==> config.mk <==
export PLATFORM = asap7
export DESIGN_NAME = display_page_sequencer
export DESIGN_NICKNAME = d
export VERILOG_FILES = /design/src/rtl/display_page_sequencer.sv
export SDC_FILE = /design/constraint.sdc
export NUM_CORES = 1
export LEC_CHECK = 0
export ABC_CLOCK_PERIOD_IN_PS = 430
export BUFFER_PORTS_ARGS = -buffer_cell BUFx2_ASAP7_75t_R
export CORE_MARGIN = 1
export CORE_UTILIZATION = 35
export CORNER = BC
export DETAILED_ROUTE_END_ITERATION = 7
export PLACE_DENSITY = 0.62
export SLEW_MARGIN = 20
export SYNTH_ARGS = -nofsm -noshare
export SYNTH_HDL_FRONTEND = slang
export SYNTH_SLANG_ARGS = --single-unit
==> constraint.sdc <==
# times in ps, capacitances in fF
create_clock -name Clock -period 430 [get_ports Clock]
set_input_delay 21.5 -clock Clock [delete_from_list [all_inputs] [get_ports Clock]]
set_output_delay 21.5 -clock Clock [all_outputs]
set_load 2 [all_outputs]
==> src/rtl/display_page_sequencer.sv <==
// ----------------------------------------------------------------------------
// display_page_sequencer
//
// Selects which page of the 32-bit hex debug display mux is shown. Two raw
// active-low pushbuttons step the page forward/backward (after synchronizing
// and debouncing), and an optional auto-scroll timer steps it forward at a
// fixed interval. Every page change blanks the display for BLANK_CYCLES
// cycles as visual feedback.
//
// Ports
//   Clock           in   system clock, all state updates on the rising edge
//   Reset_n         in   synchronous active-low reset
//   Next_Btn_n      in   raw pushbutton (active low, asynchronous), page +1
//   Prev_Btn_n      in   raw pushbutton (active low, asynchronous), page -1
//   Auto_Mode       in   switch, 1 = auto-scroll enabled
//   Display_Select  out  page index 0..NUM_PAGES-1 for the display mux
//   Display_Enable  out  1 = display blanked, 0 = selected page shown
//   Page_Changed    out  one-cycle pulse in the cycle Display_Select changes
// ----------------------------------------------------------------------------
module display_page_sequencer #(
    parameter int NUM_PAGES       = 20,
    parameter int DEBOUNCE_CYCLES = 500000,
    parameter int SCROLL_CYCLES   = 50000000,
    parameter int BLANK_CYCLES    = 5000000
) (
    input  logic       Clock,
    input  logic       Reset_n,
    input  logic       Next_Btn_n,
    input  logic       Prev_Btn_n,
    input  logic       Auto_Mode,
    output logic [4:0] Display_Select,
    output logic       Display_Enable,
    output logic       Page_Changed
);

    localparam int DB_W = $clog2(DEBOUNCE_CYCLES + 1);
    localparam int SC_W = $clog2(SCROLL_CYCLES);
    localparam int BL_W = $clog2(BLANK_CYCLES + 1);

    localparam logic [DB_W-1:0] DB_LAST   = DB_W'(DEBOUNCE_CYCLES - 1);
    localparam logic [SC_W-1:0] SC_LAST   = SC_W'(SCROLL_CYCLES - 1);
    localparam logic [BL_W-1:0] BL_LAST   = BL_W'(BLANK_CYCLES - 1);
    localparam logic [4:0]      PAGE_LAST = 5'(NUM_PAGES - 1);

    typedef enum logic {
        SHOW  = 1'b0,
        BLANK = 1'b1
    } state_t;

    // Index 0 = Next button, index 1 = Prev button.
    logic [1:0] raw_btn;
    logic [1:0] press_evt;

    assign raw_btn = {Prev_Btn_n, Next_Btn_n};

    // ------------------------------------------------------------------
    // Button synchronizer + debouncer, one instance per button
    // ------------------------------------------------------------------
    genvar gi;
    generate
        for (gi = 0; gi < 2; gi++) begin : g_btn
            logic            sync1_reg;
            logic            sync2_reg;
            logic            level_reg;
            logic [DB_W-1:0] cnt_reg;
            logic            settle;

            // The synchronized level has disagreed long enough: the
            // debounced level takes the new value at this edge.
            assign settle = (sync2_reg != level_reg) && (cnt_reg == DB_LAST);

            // A press is the debounced level going 1->0. The event is
            // flagged in the cycle the transition is committed so the page
            // step lands on the same edge as the level update.
            assign press_evt[gi] = settle && level_reg;

            always_ff @(posedge Clock) begin
                if (!Reset_n) begin
                    sync1_reg <= 1'b1;
                    sync2_reg <= 1'b1;
                    level_reg <= 1'b1;
                    cnt_reg   <= '0;
                end else begin
                    sync1_reg <= raw_btn[gi];
                    sync2_reg <= sync1_reg;
                    if (sync2_reg != level_reg) begin
                        if (settle) begin
                            level_reg <= sync2_reg;
                            cnt_reg   <= '0;
                        end else begin
                            cnt_reg <= cnt_reg + 1'b1;
                        end
                    end else begin
                        cnt_reg <= '0;
                    end
                end
            end
        end
    endgenerate

    // ------------------------------------------------------------------
    // Auto-scroll switch synchronizer and interval counter
    // ------------------------------------------------------------------
    logic            auto_s1_reg;
    logic            auto_s2_reg;
    logic [SC_W-1:0] scroll_cnt_reg;
    logic            auto_tick;
    logic            manual_step;
    logic            step_up;
    logic            step_down;
    logic            step;

    assign auto_tick   = auto_s2_reg && (scroll_cnt_reg == SC_LAST);
    // Both buttons in the same cycle cancel each other and also suppress
    // any auto tick of that cycle.
    assign manual_step = press_evt[0] ^ press_evt[1];
    assign step_up     = (press_evt[0] && !press_evt[1]) ||
                         (!press_evt[0] && !press_evt[1] && auto_tick);
    assign step_down   = press_evt[1] && !press_evt[0];
    assign step        = step_up || step_down;

    always_ff @(posedge Clock) begin
        if (!Reset_n) begin
            auto_s1_reg    <= 1'b0;
            auto_s2_reg    <= 1'b0;
            scroll_cnt_reg <= '0;
        end else begin
            auto_s1_reg <= Auto_Mode;
            auto_s2_reg <= auto_s1_reg;
            // Clearing while disabled means re-enabling restarts a full
            // interval; a manual step also restarts the interval.
            if (!auto_s2_reg || auto_tick || manual_step) begin
                scroll_cnt_reg <= '0;
            end else begin
                scroll_cnt_reg <= scroll_cnt_reg + 1'b1;
            end
        end
    end

    // ------------------------------------------------------------------
    // Page select / blanking FSM
    // ------------------------------------------------------------------
    state_t          state_reg;
    logic [4:0]      select_reg;
    logic            enable_reg;
    logic            changed_reg;
    logic [BL_W-1:0] blank_cnt_reg;
    logic [4:0]      select_next;

    always_comb begin
        select_next = select_reg;
        if (step_up) begin
            select_next = (select_reg == PAGE_LAST) ? 5'd0 : select_reg + 5'd1;
        end else if (step_down) begin
            select_next = (select_reg == 5'd0) ? PAGE_LAST : select_reg - 5'd1;
        end
    end

    always_ff @(posedge Clock) begin
        if (!Reset_n) begin
            state_reg     <= SHOW;
            select_reg    <= 5'd0;
            enable_reg    <= 1'b0;
            changed_reg   <= 1'b0;
            blank_cnt_reg <= '0;
        end else if (step) begin
            // A step is honoured in either state; in BLANK it restarts
            // the blanking window.
            state_reg     <= BLANK;
            select_reg    <= select_next;
            enable_reg    <= 1'b1;
            changed_reg   <= 1'b1;
            blank_cnt_reg <= '0;
        end else begin
            changed_reg <= 1'b0;
            case (state_reg)
                SHOW: begin
                    enable_reg    <= 1'b0;
                    blank_cnt_reg <= '0;
                end
                BLANK: begin
                    if (blank_cnt_reg == BL_LAST) begin
                        state_reg     <= SHOW;
                        enable_reg    <= 1'b0;
                        blank_cnt_reg <= '0;
                    end else begin
                        enable_reg    <= 1'b1;
                        blank_cnt_reg <= blank_cnt_reg + 1'b1;
                    end
                end
                default: begin
                    state_reg     <= SHOW;
                    enable_reg    <= 1'b0;
                    blank_cnt_reg <= '0;
                end
            endcase
        end
    end

    assign Display_Select = select_reg;
    assign Display_Enable = enable_reg;
    assign Page_Changed   = changed_reg;

endmodule
Word level (Yosys, flattened, before mapping)
Cells that the tools add are included.
{"block": "op_classes", "n_addsub": 6, "n_eq_ne": 7, "muxes": 12, "bitwise_logic": 5, "n_reduce_logical": 25}
{"cell": "23-bit case mux with 2 select lines", "count": 1}
{"cell": "19-bit by 1-bit adder with 19-bit output, second input constant", "count": 2}
{"cell": "19-bit equality test, second input constant", "count": 2}
{"cell": "26-bit by 1-bit adder with 26-bit output, second input constant", "count": 1}
{"cell": "26-bit equality test, second input constant", "count": 1}
{"cell": "23-bit by 1-bit adder with 23-bit output, second input constant", "count": 1}
{"cell": "23-bit equality test, second input constant", "count": 1}
{"cell": "23-bit two-way mux", "count": 1}
{"cell": "5-bit two-way mux", "count": 4}
{"cell": "1-bit logical AND", "count": 9}
{"cell": "2-bit AND reduction", "count": 3}
{"cell": "3-bit OR reduction", "count": 2}
{"cell": "5-bit by 1-bit adder with 5-bit output, second input constant", "count": 1}
{"cell": "5-bit equality test, second input constant", "count": 1}
{"cell": "5-bit zero test", "count": 1}
{"cell": "1-bit two-way mux", "count": 5}
{"cell": "5-bit by 1-bit subtractor with 5-bit output, second input constant", "count": 1}
{"cell": "1-bit logical OR", "count": 4}
{"cell": "1-bit NOT", "count": 4}
{"cell": "2-bit OR reduction", "count": 2}
{"cell": "1-bit zero test", "count": 3}
{"cell": "1-bit inequality test", "count": 2}
{"cell": "1-bit case mux with 2 select lines", "count": 1}
{"cell": "2-bit nonzero test", "count": 1}
{"cell": "1-bit XOR", "count": 1}
{"block": "word_totals", "regBits": 103, "in_bits": 5, "output_inout_bits": 7, "word_cells": 71}

Logic depth before layout (Yosys ltp)
Gate-level depths: netlist of run 1.
{"block": "depth", "ltp_word": 9, "mapped_depth": 8, "mapped_depth_nobuf": 6}

Worst setup path before layout of run 1
Ideal clock, no wire load.
{"block": "synth_path", "path_kind": "register to register", "start": "reg g_btn[0].cnt_reg[0]", "end": "reg scroll_cnt_reg[6]", "setup_ps": 15.3, "arrival_ps": 245.2, "required_time_ps": 414.7, "slack_ps": 169.5, "path_stages_with_launch": 9, "path_buffers": 2, "synth_period_minus_slack_ps": 260.5, "cell_sequence": "DFFHQNx1 > OR5x2 > OR5x1 > OR4x1 > BUFx6f > XNOR2x1 > AND2x4 > BUFx6f > AND3x1"}
{"block": "synth_via", "elab_chain_cells": 6}
{"item": "from (decl)", "line": "65", "source": "logic [DB_W-1:0] cnt_reg;"}
{"item": "from (signal assigned)", "line": "91", "source": "cnt_reg <= cnt_reg + 1'b1;"}
{"item": "19-bit equality test", "line": "70", "source": "assign settle = (sync2_reg != level_reg) && (cnt_reg == DB_LAST);"}
{"item": "1-bit logical AND", "line": "70"}
{"item": "1-bit logical AND", "line": "75", "source": "assign press_evt[gi] = settle && level_reg;"}
{"item": "1-bit XOR", "line": "116", "source": "assign manual_step = press_evt[0] ^ press_evt[1];"}
{"item": "1-bit logical OR", "line": "132", "source": "if (!auto_s2_reg || auto_tick || manual_step) begin"}
{"item": "2-bit OR reduction (no source line)"}
{"item": "to (signal assigned)", "line": "135", "source": "scroll_cnt_reg <= scroll_cnt_reg + 1'b1;"}
{"item": "to (decl)", "line": "106", "source": "logic [SC_W-1:0] scroll_cnt_reg;"}
Every way passes these cells.
A chain may end at the register's enable or synchronous reset.

Worst setup path in the final report of run 1
{"block": "layout_path", "start": "reg g_btn[0].cnt_reg[0]", "end": "reg blank_cnt_reg[14]"}
{"block": "layout_via", "elab_chain_cells": 9, "elab_cells_between_ends": 11, "cone_classes": "1 x eq/ne; 10 x reduce/logical"}
{"item": "19-bit equality test *", "line": "70"}
{"item": "1-bit logical AND *", "line": "70"}
{"item": "1-bit logical AND *", "line": "75"}
{"item": "1-bit zero test", "line": "118, 119"}
{"item": "1-bit logical AND (2 in series)", "line": "118", "source": "(!press_evt[0] && !press_evt[1] && auto_tick);"}
{"item": "1-bit logical OR", "line": "117", "source": "assign step_up = (press_evt[0] && !press_evt[1]) ||"}
{"item": "1-bit logical OR *", "line": "120", "source": "assign step = step_up || step_down;"}
{"item": "2-bit OR reduction (no source line) *"}
{"item": "to (signal assigned)", "line": "188", "source": "blank_cnt_reg <= blank_cnt_reg + 1'b1;"}
{"item": "to (decl)", "line": "147", "source": "logic [BL_W-1:0] blank_cnt_reg;"}
Every way passes the cells marked *; elsewhere a longest branch is shown, timed or not.

==> flow_summary.yaml, run 1 <==
worst_setup_path:
  endpoint_kind: "flop"
  r2r.worst_path.cells: 6
  crit_type: "flop to flop"
  r2r_start: "g_btn[0].cnt_reg[0]$_SDFF_PP0_"
  crit_start: "g_btn[0].cnt_reg[0]$_SDFF_PP0_"
  crit_end: "blank_cnt_reg[14]$_SDFF_PP0_"
  reg2reg_to: "blank_cnt_reg[14]$_SDFF_PP0_"
  critPathArrivalTime_ps: 359
  crit_path_max_fanout: 23
  start_kind: "flop"
  crit_required_ps: 479
  r2r_slack_ps: 120
die:
  core_um2: 192
  num_rows: 51
  die_h_um: 16.0
  die_x_um: 16.0
  die_area_um2: 255
  io_pins: 12
  initial_core_util_pct: 35.5
placement:
  io_buffers: 11
  dp_hpwl_um: 715
  gp_congestion: 0.546
  place_inst: 593
  dp_slack_ps: 116
sta:
  period_share_pct: 72.2
  finalHoldViolations: 0
  fin_setup_tns_ps: 0
  setup_violations: 0
  maxSlewHeadroom_pct: 71.0
  setup_slack_ps: 120
  maxSlewViolCount: 0
  skew_ps: 4.33
  worstMarginPinSlew_ps: 92.8
  min_period_ps: 310
  rsz0062_at_grt: "false"
  timing.fmax_mhz: 3220
route:
  drt_iter0_markers: 115
  postRouteAntennaNets: 0
  routed-wl-m4_um: 50
  routed_wl_um: 1010
  drtPass1Iterations: 3
  dr_wl_m3_um: 478
  viasPerCell: 6.78
  wl_per_cell_um: 1.63
  vias: 4188
  drc: 0
  wirelength_m2_um: 458
worst_hold_path:
  hold_class: "input port to flop"
clocking:
  clock_path_buffers: 2
  cts_resized: 0
  htreeDepth: 3
  cts_tree: "done"
  numCtsBuffers: 9
  numClockSinks: 102
  cts-hold-fix-buffers: 8
  clockRootBuffer: "BUFx4"
  clkLatencyLatePin_ps: 51
  cts_setup_buffers: 0
  path_clk_slew_ps: 23
logic_synthesis:
  syn-num-nets: 502
  synthTopCellsByArea: "DFFHQNx1 (44%), AND3x1 (8.3%), NAND2x1 (8.0%)"
  synth_top_area_share_pct: 43.6
  synth-seq-cells: 102
  synth_cell_type_count: 37
  synth_warnings: 1
  yosysSeqAreaShare_pct: 43.6
  syn_inst: 497
  postSynthAreaPerCell_um2: 0.137
  syn-cell-area_um2: 68.2
  yosys.area.top_type: "DFFHQNx1"
global_route:
  grt_pass1_vias: 4014
  grt_usage_pct: 5.14
  grt_start_max_net_pins: 24
  grt_pass1_wl_um: 1740
  overflow: 0
power_and_ir_drop:
  p_leak_uw: 0.0457
  power_density_nw_per_um2: 8800
  ir_drop_v: 0.00223
cells_and_area:
  multi_input_area_um2: 35.7
  seqCellArea_um2: 29.7
  n_fill_cell: 898
  fin_nets: 516
  drive_gt1_share_pct: 26.4
  fin_cells: 618
  num_antenna_cells: 0
  largest_register_ff_count: 38
  fin_util_pct: 38.5
  area_delta_synth_final_pct: 8.25
run_status:
  outcome: "complete, no violations"
flow_run:
  maxCapViolations: 0
==> worst max-delay path, stage by stage, from the launching register on <==
cell	delay (ps)
DFFHQNx1	51
OR5x2	46
OR5x1	40
OR4x1	56
AND3x2	29
OA21x2	40
OA211x2	42
==> layout make-up <==
cell class	instances	share of cell area [%]
Clock buffer	13	3.12
Clock inverter	3	0.672
Inverter	27	1.60
Multi-Input combinational cell	351	48.3
Sequential cell	102	40.3
Tap cell	102	4.03
Timing Repair Buffer	20	1.98
==> cell usage after synthesis <==
cell type	instances
DFFHQNx1	102
OR3x1	31
AND4x1	6
NOR2x2	1
AOI221x1	1
AOI21x1	3
AND3x2	1
XNOR2x1	1
OR5x2	1
OAI21x1	22
AND5x1	2
OA21x2	9
OR2x2	17
NOR2x1	10
OR2x4	1
OR4x2	1
AO21x1	7
OA211x2	6
OAI22x1	1
OR3x4	4
AND4x2	2
AO32x1	1
XNOR2x2	5
BUFx6f	5
BUFx2	12
INVx1	27
NAND3x1	1
NOR3x1	3
OR4x1	21
OR5x1	13
AND3x4	1
XOR2x2	20
AND2x4	2
NAND2x1	62
AND2x2	29
AND3x1	65
AO22x1	1
==> per-layer routing <==
layer	global-route usage [%]	vias up	share of wire, %
M5	1.65	0	2.1
M4	1.45	17	5.0
M7	0	-	0
M2	12.1	2305	45
M6	0	0	0
M3	9.91	113	47
M1	-	1753	-
==> through the flow <==
step	total power, µW	area (µm²)	hold slack [ps]
floorplan	379	68.2	20.6
global placement	380	70.4	30.8
detailed placement	380	70.4	30.6
CTS	653	73.7	0.321
global route	663	73.8	0.130
finish	649	73.8	3.47
==> layout by cell type (no fill, tap or decap), types with 2 or more instances in the layout <==
cell type    n
OA21x2       9
AOI21x1      3
OR4x1       21
BUFx24       3
DFFHQNx1   102
INVx1       27
NAND2x1     62
AND4x1       6
NOR2x1      10
OR5x1       13
OR3x4        4
AND5x1       2
AND3x1      65
AO21x1       7
OAI21x1     22
OA211x2      6
XNOR2x2      5
OR2x2       17
BUFx2       21
XOR2x2      20
AND2x2      29
OR3x1       31
AND2x4       2
NOR3x1       3
BUFx4        9
AND4x2       2
==> worst min path at each step <==
| stage | start | to | slack (ps) | cells past startpoint |
|---|---|---|---|---|
| finish | Auto_Mode | auto_s1_reg$_SDFF_PN0_ | 3 | 4 |
| global route | Auto_Mode | auto_s1_reg$_SDFF_PN0_ | 0.1 | 4 |
| CTS | Reset_n | g_btn[1].level_reg$_SDFFE_PN1P_ | 0.3 | 2 |
| detailed placement | g_btn[0].sync1_reg$_SDFF_PN1_ | g_btn[0].sync2_reg$_SDFF_PN1_ | 31 | 1 |
| global placement | g_btn[0].sync1_reg$_SDFF_PN1_ | g_btn[0].sync2_reg$_SDFF_PN1_ | 31 | 1 |
| floorplan | Next_Btn_n | g_btn[0].sync1_reg$_SDFF_PN1_ | 21 | 2 |
==> where the power goes <==
part / internal, µW / switching, µW
Sequential: 356 / 1.17
Combinational: 4.71 / 5.05
Clock: 151 / 131
==> logic make-up (layout without fill, tap and decap cells) <==
family,after synthesis,in the layout,share of synthesized area [%]
xor+xnor,26,26,6.14
flops,102,102,43.6
buf+inv,44,63,4.08
compound gates,51,51,8.42
simple gates,274,274,37.7
No activity file was read; power rests on OpenSTA's default activity.
==> run 2, diff against run 1 <==
--- a/config.mk
+++ b/config.mk
@@ -5,13 +5,13 @@
 export SDC_FILE = /design/constraint.sdc
 export NUM_CORES = 1
 export LEC_CHECK = 0
-export ABC_CLOCK_PERIOD_IN_PS = 430
+export ABC_CLOCK_PERIOD_IN_PS = 260
 export BUFFER_PORTS_ARGS = -buffer_cell BUFx2_ASAP7_75t_R
 export CORE_MARGIN = 1
 export CORE_UTILIZATION = 35
 export CORNER = BC
 export DETAILED_ROUTE_END_ITERATION = 7
-export PLACE_DENSITY = 0.62
+export PLACE_DENSITY = 0.64
 export SLEW_MARGIN = 20
 export SYNTH_ARGS = -nofsm -noshare
 export SYNTH_HDL_FRONTEND = slang
==> constraint.sdc (replaced) <==
# times in ps, capacitances in fF
create_clock -name Clock -period 260 [get_ports Clock]
set_input_delay 13 -clock Clock [delete_from_list [all_inputs] [get_ports Clock]]
set_output_delay 13 -clock Clock [all_outputs]
set_load 2 [all_outputs]
==> run 2 against run 1 <==
Against the previous run: register-to-register slack lost 110 ps; maximum frequency grew 24%; count of clock-buffer cells in the layout shrank 3; clock skew grew 0.20 ps; setup slack lost 110 ps; final cell count grew 7.3%; via count grew 3.7%; routed wire length grew 1.3%; sequential power grew 65%; critical endpoint is now g_btn[0].cnt_reg[16]$_SDFF_PP0_.
==> flow_summary.yaml, run 2 (same netlist as run 1, synthesis figures left out) <==
run_status:
  outcome: "complete, no violations"
cells_and_area:
  largest_register_ff_count: 38
  drive_gt1_share_pct: 32.4
  fin_util_pct: 40.2
  fin_nets: 561
  final_cell_mix: "DFFHQNx1 (102), AND3x1 (65), NAND2x1 (62), BUFx3 (41), OR3x1 (31)"
  num_antenna_cells: 0
  mostFrequentLayoutCell: "DFFHQNx1"
  area_delta_synth_final_pct: 13.1
clocking:
  path_clk_slew_ps: 23
  clock_path_buffers: 2
  cts_setup_buffers: 0
  numCtsBuffers: 9
  htreeDepth: 3
  cts_tree: "done"
  clkLatencyLatePin_ps: 51
  clockRootBuffer: "BUFx4"
  numClockSinks: 102
sta:
  skew_ps: 4.53
  rsz0062_at_grt: "false"
  timing.fmax_mhz: 3980
  finalHoldViolations: 0
  maxSlewViolCount: 0
  worstMarginPinSlew_ps: 92.4
  fin_setup_tns_ps: 0
  setup_violations: 0
  min_period_ps: 251
  setup_slack_ps: 8.75
  hold_ws_ps: 0.233
  maxSlewHeadroom_pct: 71.1
  period_share_pct: 96.6
die:
  io_pins: 12
  die_h_um: 16.0
  die_x_um: 16.0
  num_rows: 51
  initial_core_util_pct: 35.5
  die_area_um2: 255
  core_um2: 192
route:
  maxUsedRoutingLayer: "M5"
  drc: 0
  vias: 4344
  viasPerCell: 6.55
  postRouteAntennaNets: 0
  wirelength_m2_um: 442
  wl_per_cell_um: 1.54
  drt_iter0_markers: 130
  routed-wl-m4_um: 48
  routed_wl_um: 1020
  dr_wl_m3_um: 509
  drtPass1Iterations: 3
power_and_ir_drop:
  power_switching_uw: 233
  p_int_uw: 752
  ir_drop_v: 0.00339
  p_leak_uw: 0.0515
  seq_power_share_pct: 59.9
  pwr-share-clk_pct: 38.2
  power_density_nw_per_um2: 12800
  swShare_pct: 23.7
  p_comb_share_pct: 1.9
  total_power_uw: 985
global_route:
  overflow: 0
  grt_pass1_wl_um: 1780
  grt_pass1_vias: 4266
  grt_start_max_net_pins: 23
  grt_usage_pct: 5.29
worst_setup_path:
  start_kind: "flop"
  r2r.worst_path.cells: 7
  crit_path_max_fanout: 5
  r2r_slack_ps: 9
  r2r_start: "g_btn[0].cnt_reg[4]$_SDFF_PP0_"
  critPathArrivalTime_ps: 294
  endpoint_kind: "flop"
  crit_required_ps: 303
  reg2reg_to: "g_btn[0].cnt_reg[16]$_SDFF_PP0_"
  crit_type: "flop to flop"
placement:
  io_buffers: 11
  gp_congestion: 0.572
  dp_slack_ps: 0.231
  dp_hpwl_um: 764
flow_run:
  maxCapViolations: 0
worst_hold_path:
  holdPathEnd: "g_btn[1].sync2_reg$_SDFF_PN1_"
  worstHoldStart: "Reset_n"
  hold_class: "input port to flop"
  whs_path_depth: 3
-- run 2: power by group through the flow --
stage / sequential (µW) / combinational [µW] / clock (µW)
2_1_floorplan: 614 / 12.1 / 0
3_3_place_gp: 614 / 15.2 / 0
3_5_place_dp: 614 / 15.3 / 0
4_1_cts: 590 / 19.2 / 382
5_1_grt: 590 / 20.1 / 400
6_report: 590 / 19.0 / 376
-- run 2: area by class of cell --
cell class | instances | area, µm²
Inverter | 27 | 1.18
Timing Repair Buffer | 65 | 5.41
Clock buffer | 10 | 1.36
Multi-Input combinational cell | 351 | 35.7
Tap cell | 102 | 2.97
Sequential cell | 102 | 29.7
Fill cell | 933 | 115
Clock inverter | 6 | 0.816
-- run 2: worst max path at each step --
| stage | start | endpoint | depth (start not counted) |
|---|---|---|---|
| 2_1_floorplan | g_btn[0].cnt_reg[0]$_SDFF_PP0_ | scroll_cnt_reg[6]$_SDFF_PP0_ | 8 |
| 3_3_place_gp | g_btn[0].cnt_reg[4]$_SDFF_PP0_ | Display_Select[2]$_SDFFE_PN0P_ | 7 |
| 3_5_place_dp | g_btn[0].cnt_reg[4]$_SDFF_PP0_ | Display_Select[2]$_SDFFE_PN0P_ | 7 |
| 4_1_cts | g_btn[0].cnt_reg[4]$_SDFF_PP0_ | blank_cnt_reg[10]$_SDFF_PP0_ | 7 |
| 5_1_grt | g_btn[0].cnt_reg[4]$_SDFF_PP0_ | g_btn[0].cnt_reg[16]$_SDFF_PP0_ | 7 |
| 6_report | g_btn[0].cnt_reg[4]$_SDFF_PP0_ | g_btn[0].cnt_reg[16]$_SDFF_PP0_ | 7 |
-- run 2: timing repair --
action,CTS,global route
gates resized for setup,0,1
hold buffers,12,0
hold endpoints to repair,9,0
endpoints found under the setup margin,0,4
-- run 2: stage by stage --
stage	instances	instance area (µm²)
3_3_place_gp	635	74.1
2_1_floorplan	497	68.2
3_5_place_dp	635	74.1
5_1_grt	663	77.2
4_1_cts	663	77.1
6_report	663	77.2
-- run 2: worst max-delay path, cell delays in order (launching register included) --
cell      delay, ps
DFFHQNx1         42
OR5x2            41
BUFx3            18
OR5x1            36
OR4x1            36
OR3x1            30
XOR2x2           27
AND2x2           14
-- run 2: layer usage --
metal / GRT usage, % / vias up
M3: 10.6 / 124
M1: - / 1844
M2: 12.0 / 2358
M4: 1.45 / 18
M5: 1.65 / 0
M7: 0 / -
M6: 0 / 0
==> run 3, diff against run 2 <==
==> constraint.sdc (replaced) <==
# times in ps, capacitances in fF
create_clock -name Clock -period 260 [get_ports Clock]
set_input_delay 26 -clock Clock [delete_from_list [all_inputs] [get_ports Clock]]
set_output_delay 26 -clock Clock [all_outputs]
set_load 2 [all_outputs]
==> run 3 against run 2 <==
Against the previous run: global-route usage is 0.084 points higher; cell area shrank 0.21%; routed wire length up 1.7%; critical path depth is the same; sequential cell count unchanged; final cell count is 1.1% lower; critical endpoint is now Display_Select[2]$_SDFFE_PN0P_; combinational power is 9% lower; first-iteration DRC count fell by 57%; utilization down 0.084 points; register-to-register slack got worse by 3 ps; power grew 8.4%.
==> flow_summary.yaml, run 3 (same netlist as run 1, synthesis figures left out) <==
global_route:
  grt_start_max_net_pins: 23
  grt_use_m4_pct: 1.58
  grt_usage_pct: 5.38
  overflow: 0
  grtUsagem2_pct: 12.1
  m3_usage_pct: 10.7
  grt-busiest-layer: "M2"
  grt_pass1_wl_um: 1800
  grt_pass1_vias: 4199
worst_hold_path:
  holdPathEnd: "g_btn[1].sync1_reg$_SDFF_PN1_"
  whs_path_depth: 2
  worstHoldStart: "Reset_n"
  hold_class: "input port to flop"
placement:
  gp_congestion: 0.571
  io_buffers: 11
  dp_hpwl_um: 769
  place_area_um2: 73.9
  dp_slack_ps: -1.36
  place_inst: 634
sta:
  worstMarginPinSlew_ps: 90.4
  period_share_pct: 97.6
  rsz0062_at_grt: "false"
  finalHoldViolations: 0
  fin_setup_tns_ps: 0
  min_period_ps: 254
  skew_ps: 3.92
  setup_violations: 0
  setup_slack_ps: 6.12
  maxSlewViolCount: 0
  timing.fmax_mhz: 3940
  maxSlewHeadroom_pct: 71.8
clocking:
  path_clk_slew_ps: 23
  numClockSinks: 102
  clockRootBuffer: "BUFx4"
  cts_tree: "done"
  htreeDepth: 3
  clkLatencyLatePin_ps: 50
  numCtsBuffers: 9
  clock_path_buffers: 2
worst_setup_path:
  crit_family: "simple AND/OR/NAND/NOR gates"
  critPathArrivalTime_ps: 303
  critical-path-max-stage-delay_ps: 41
  critical-path-slowest-cell: "OR4x2"
  crit_required_ps: 309
  r2r.worst_path.cells: 7
  endpoint_kind: "flop"
  critPathBufInv: 1
  reg2reg_to: "Display_Select[2]$_SDFFE_PN0P_"
  r2r_start: "g_btn[0].cnt_reg[4]$_SDFF_PP0_"
  crit_type: "flop to flop"
  crit_start: "g_btn[0].cnt_reg[4]$_SDFF_PP0_"
  crit_path_max_fanout: 7
  start_kind: "flop"
  r2r_slack_ps: 6
  worstPathCellList: "OR5x2, OR5x1, OR4x2, BUFx3, AO21x1, OR3x1, OA211x2"
power_and_ir_drop:
  p_leak_uw: 0.0516
  power_density_nw_per_um2: 13900
  p_int_uw: 854
  seq_power_share_pct: 55.2
  pwr-share-clk_pct: 43.2
  swShare_pct: 20.0
  ir_drop_v: 0.00526
  p_comb_share_pct: 1.6
  power_switching_uw: 213
  total_power_uw: 1070
cells_and_area:
  final_cell_mix: "DFFHQNx1 (102), AND3x1 (65), NAND2x1 (62), BUFx3 (41), OR3x1 (31)"
  area_delta_synth_final_pct: 12.9
  fin_nets: 554
  mostFrequentLayoutCell: "DFFHQNx1"
  n_fill_cell: 881
  num_antenna_cells: 0
  fin_cells: 656
  drive_gt1_share_pct: 31.6
  largest_register_ff_count: 38
  stdcell_area_um2: 77.0
die:
  initial_core_util_pct: 35.5
  io_pins: 12
  num_rows: 51
  die_h_um: 16.0
  die_area_um2: 255
  die_x_um: 16.0
  core_um2: 192
route:
  wirelength_m2_um: 448
  viasPerCell: 6.67
  vias: 4376
  routed-wl-m4_um: 54
  drt_iter0_markers: 56
  drtPass1Iterations: 4
  dr_wl_m3_um: 515
  postRouteAntennaNets: 0
  drc: 0
  routed_wl_um: 1040
  wl_per_cell_um: 1.58
flow_run:
  maxCapViolations: 0
run_status:
  outcome: "complete, no violations"
==> run 3: power by group through the flow <==
stage / Sequential, µW / Clock [µW] / Combinational [µW]
detailed placement: 614 / 0 / 15.4
global route: 590 / 483 / 18.2
global placement: 614 / 0 / 15.2
finish: 590 / 461 / 17.2
floorplan: 614 / 0 / 12.1
CTS: 590 / 466 / 17.4
==> run 3: how the worst max path moves through the flow <==
stage | end | depth (start not counted)
2_1_floorplan | scroll_cnt_reg[6]$_SDFF_PP0_ | 8
3_3_place_gp | Display_Select[2]$_SDFFE_PN0P_ | 7
3_5_place_dp | Display_Select[2]$_SDFFE_PN0P_ | 7
4_1_cts | Display_Select[2]$_SDFFE_PN0P_ | 7
5_1_grt | Display_Select[2]$_SDFFE_PN0P_ | 7
6_report | Display_Select[2]$_SDFFE_PN0P_ | 7
==> run 3: cell type report <==
type	count	area (µm²)	share of cell area, %
multi-input combinational	351	35.7	46.3
sequential	102	29.7	38.6
timing repair buffer	58	4.83	6.27
tap	102	2.97	3.86
clock buffer	15	2.49	3.24
inverter	27	1.18	1.53
clock inverter	1	0.102	0.133
==> run 3: per-layer routing <==
layer  part of all wire (%)  up-vias
M1                        -     1830
M2                       43     2392
M3                       50      135
M4                      5.2       19
M5                      2.0        0
M6                        0        0
M7                        0        -
==> run 3: worst register-to-register path: stages (launching register included) <==
cell	delay, ps
DFFHQNx1	40
OR5x2	41
OR5x1	39
OR4x2	42
BUFx3	23
AO21x1	22
OR3x1	21
OA211x2	25
==> run 3: timing repair <==
action                                  CTS  global route
gates resized for setup                   0             1
hold buffers                              6             0
setup buffers                             0             0
endpoints found under the setup margin    0             1
endpoints found under the hold margin     3             0
==> run 3: stage by stage <==
stage                     hold slack, ps  util [%]
after global routing               0.120      40.1
after detailed placement            30.9      38.5
after CTS                          0.489      40.1
after global placement              30.7      38.5
after floorplan                     25.1         -
final                              0.862      40.1
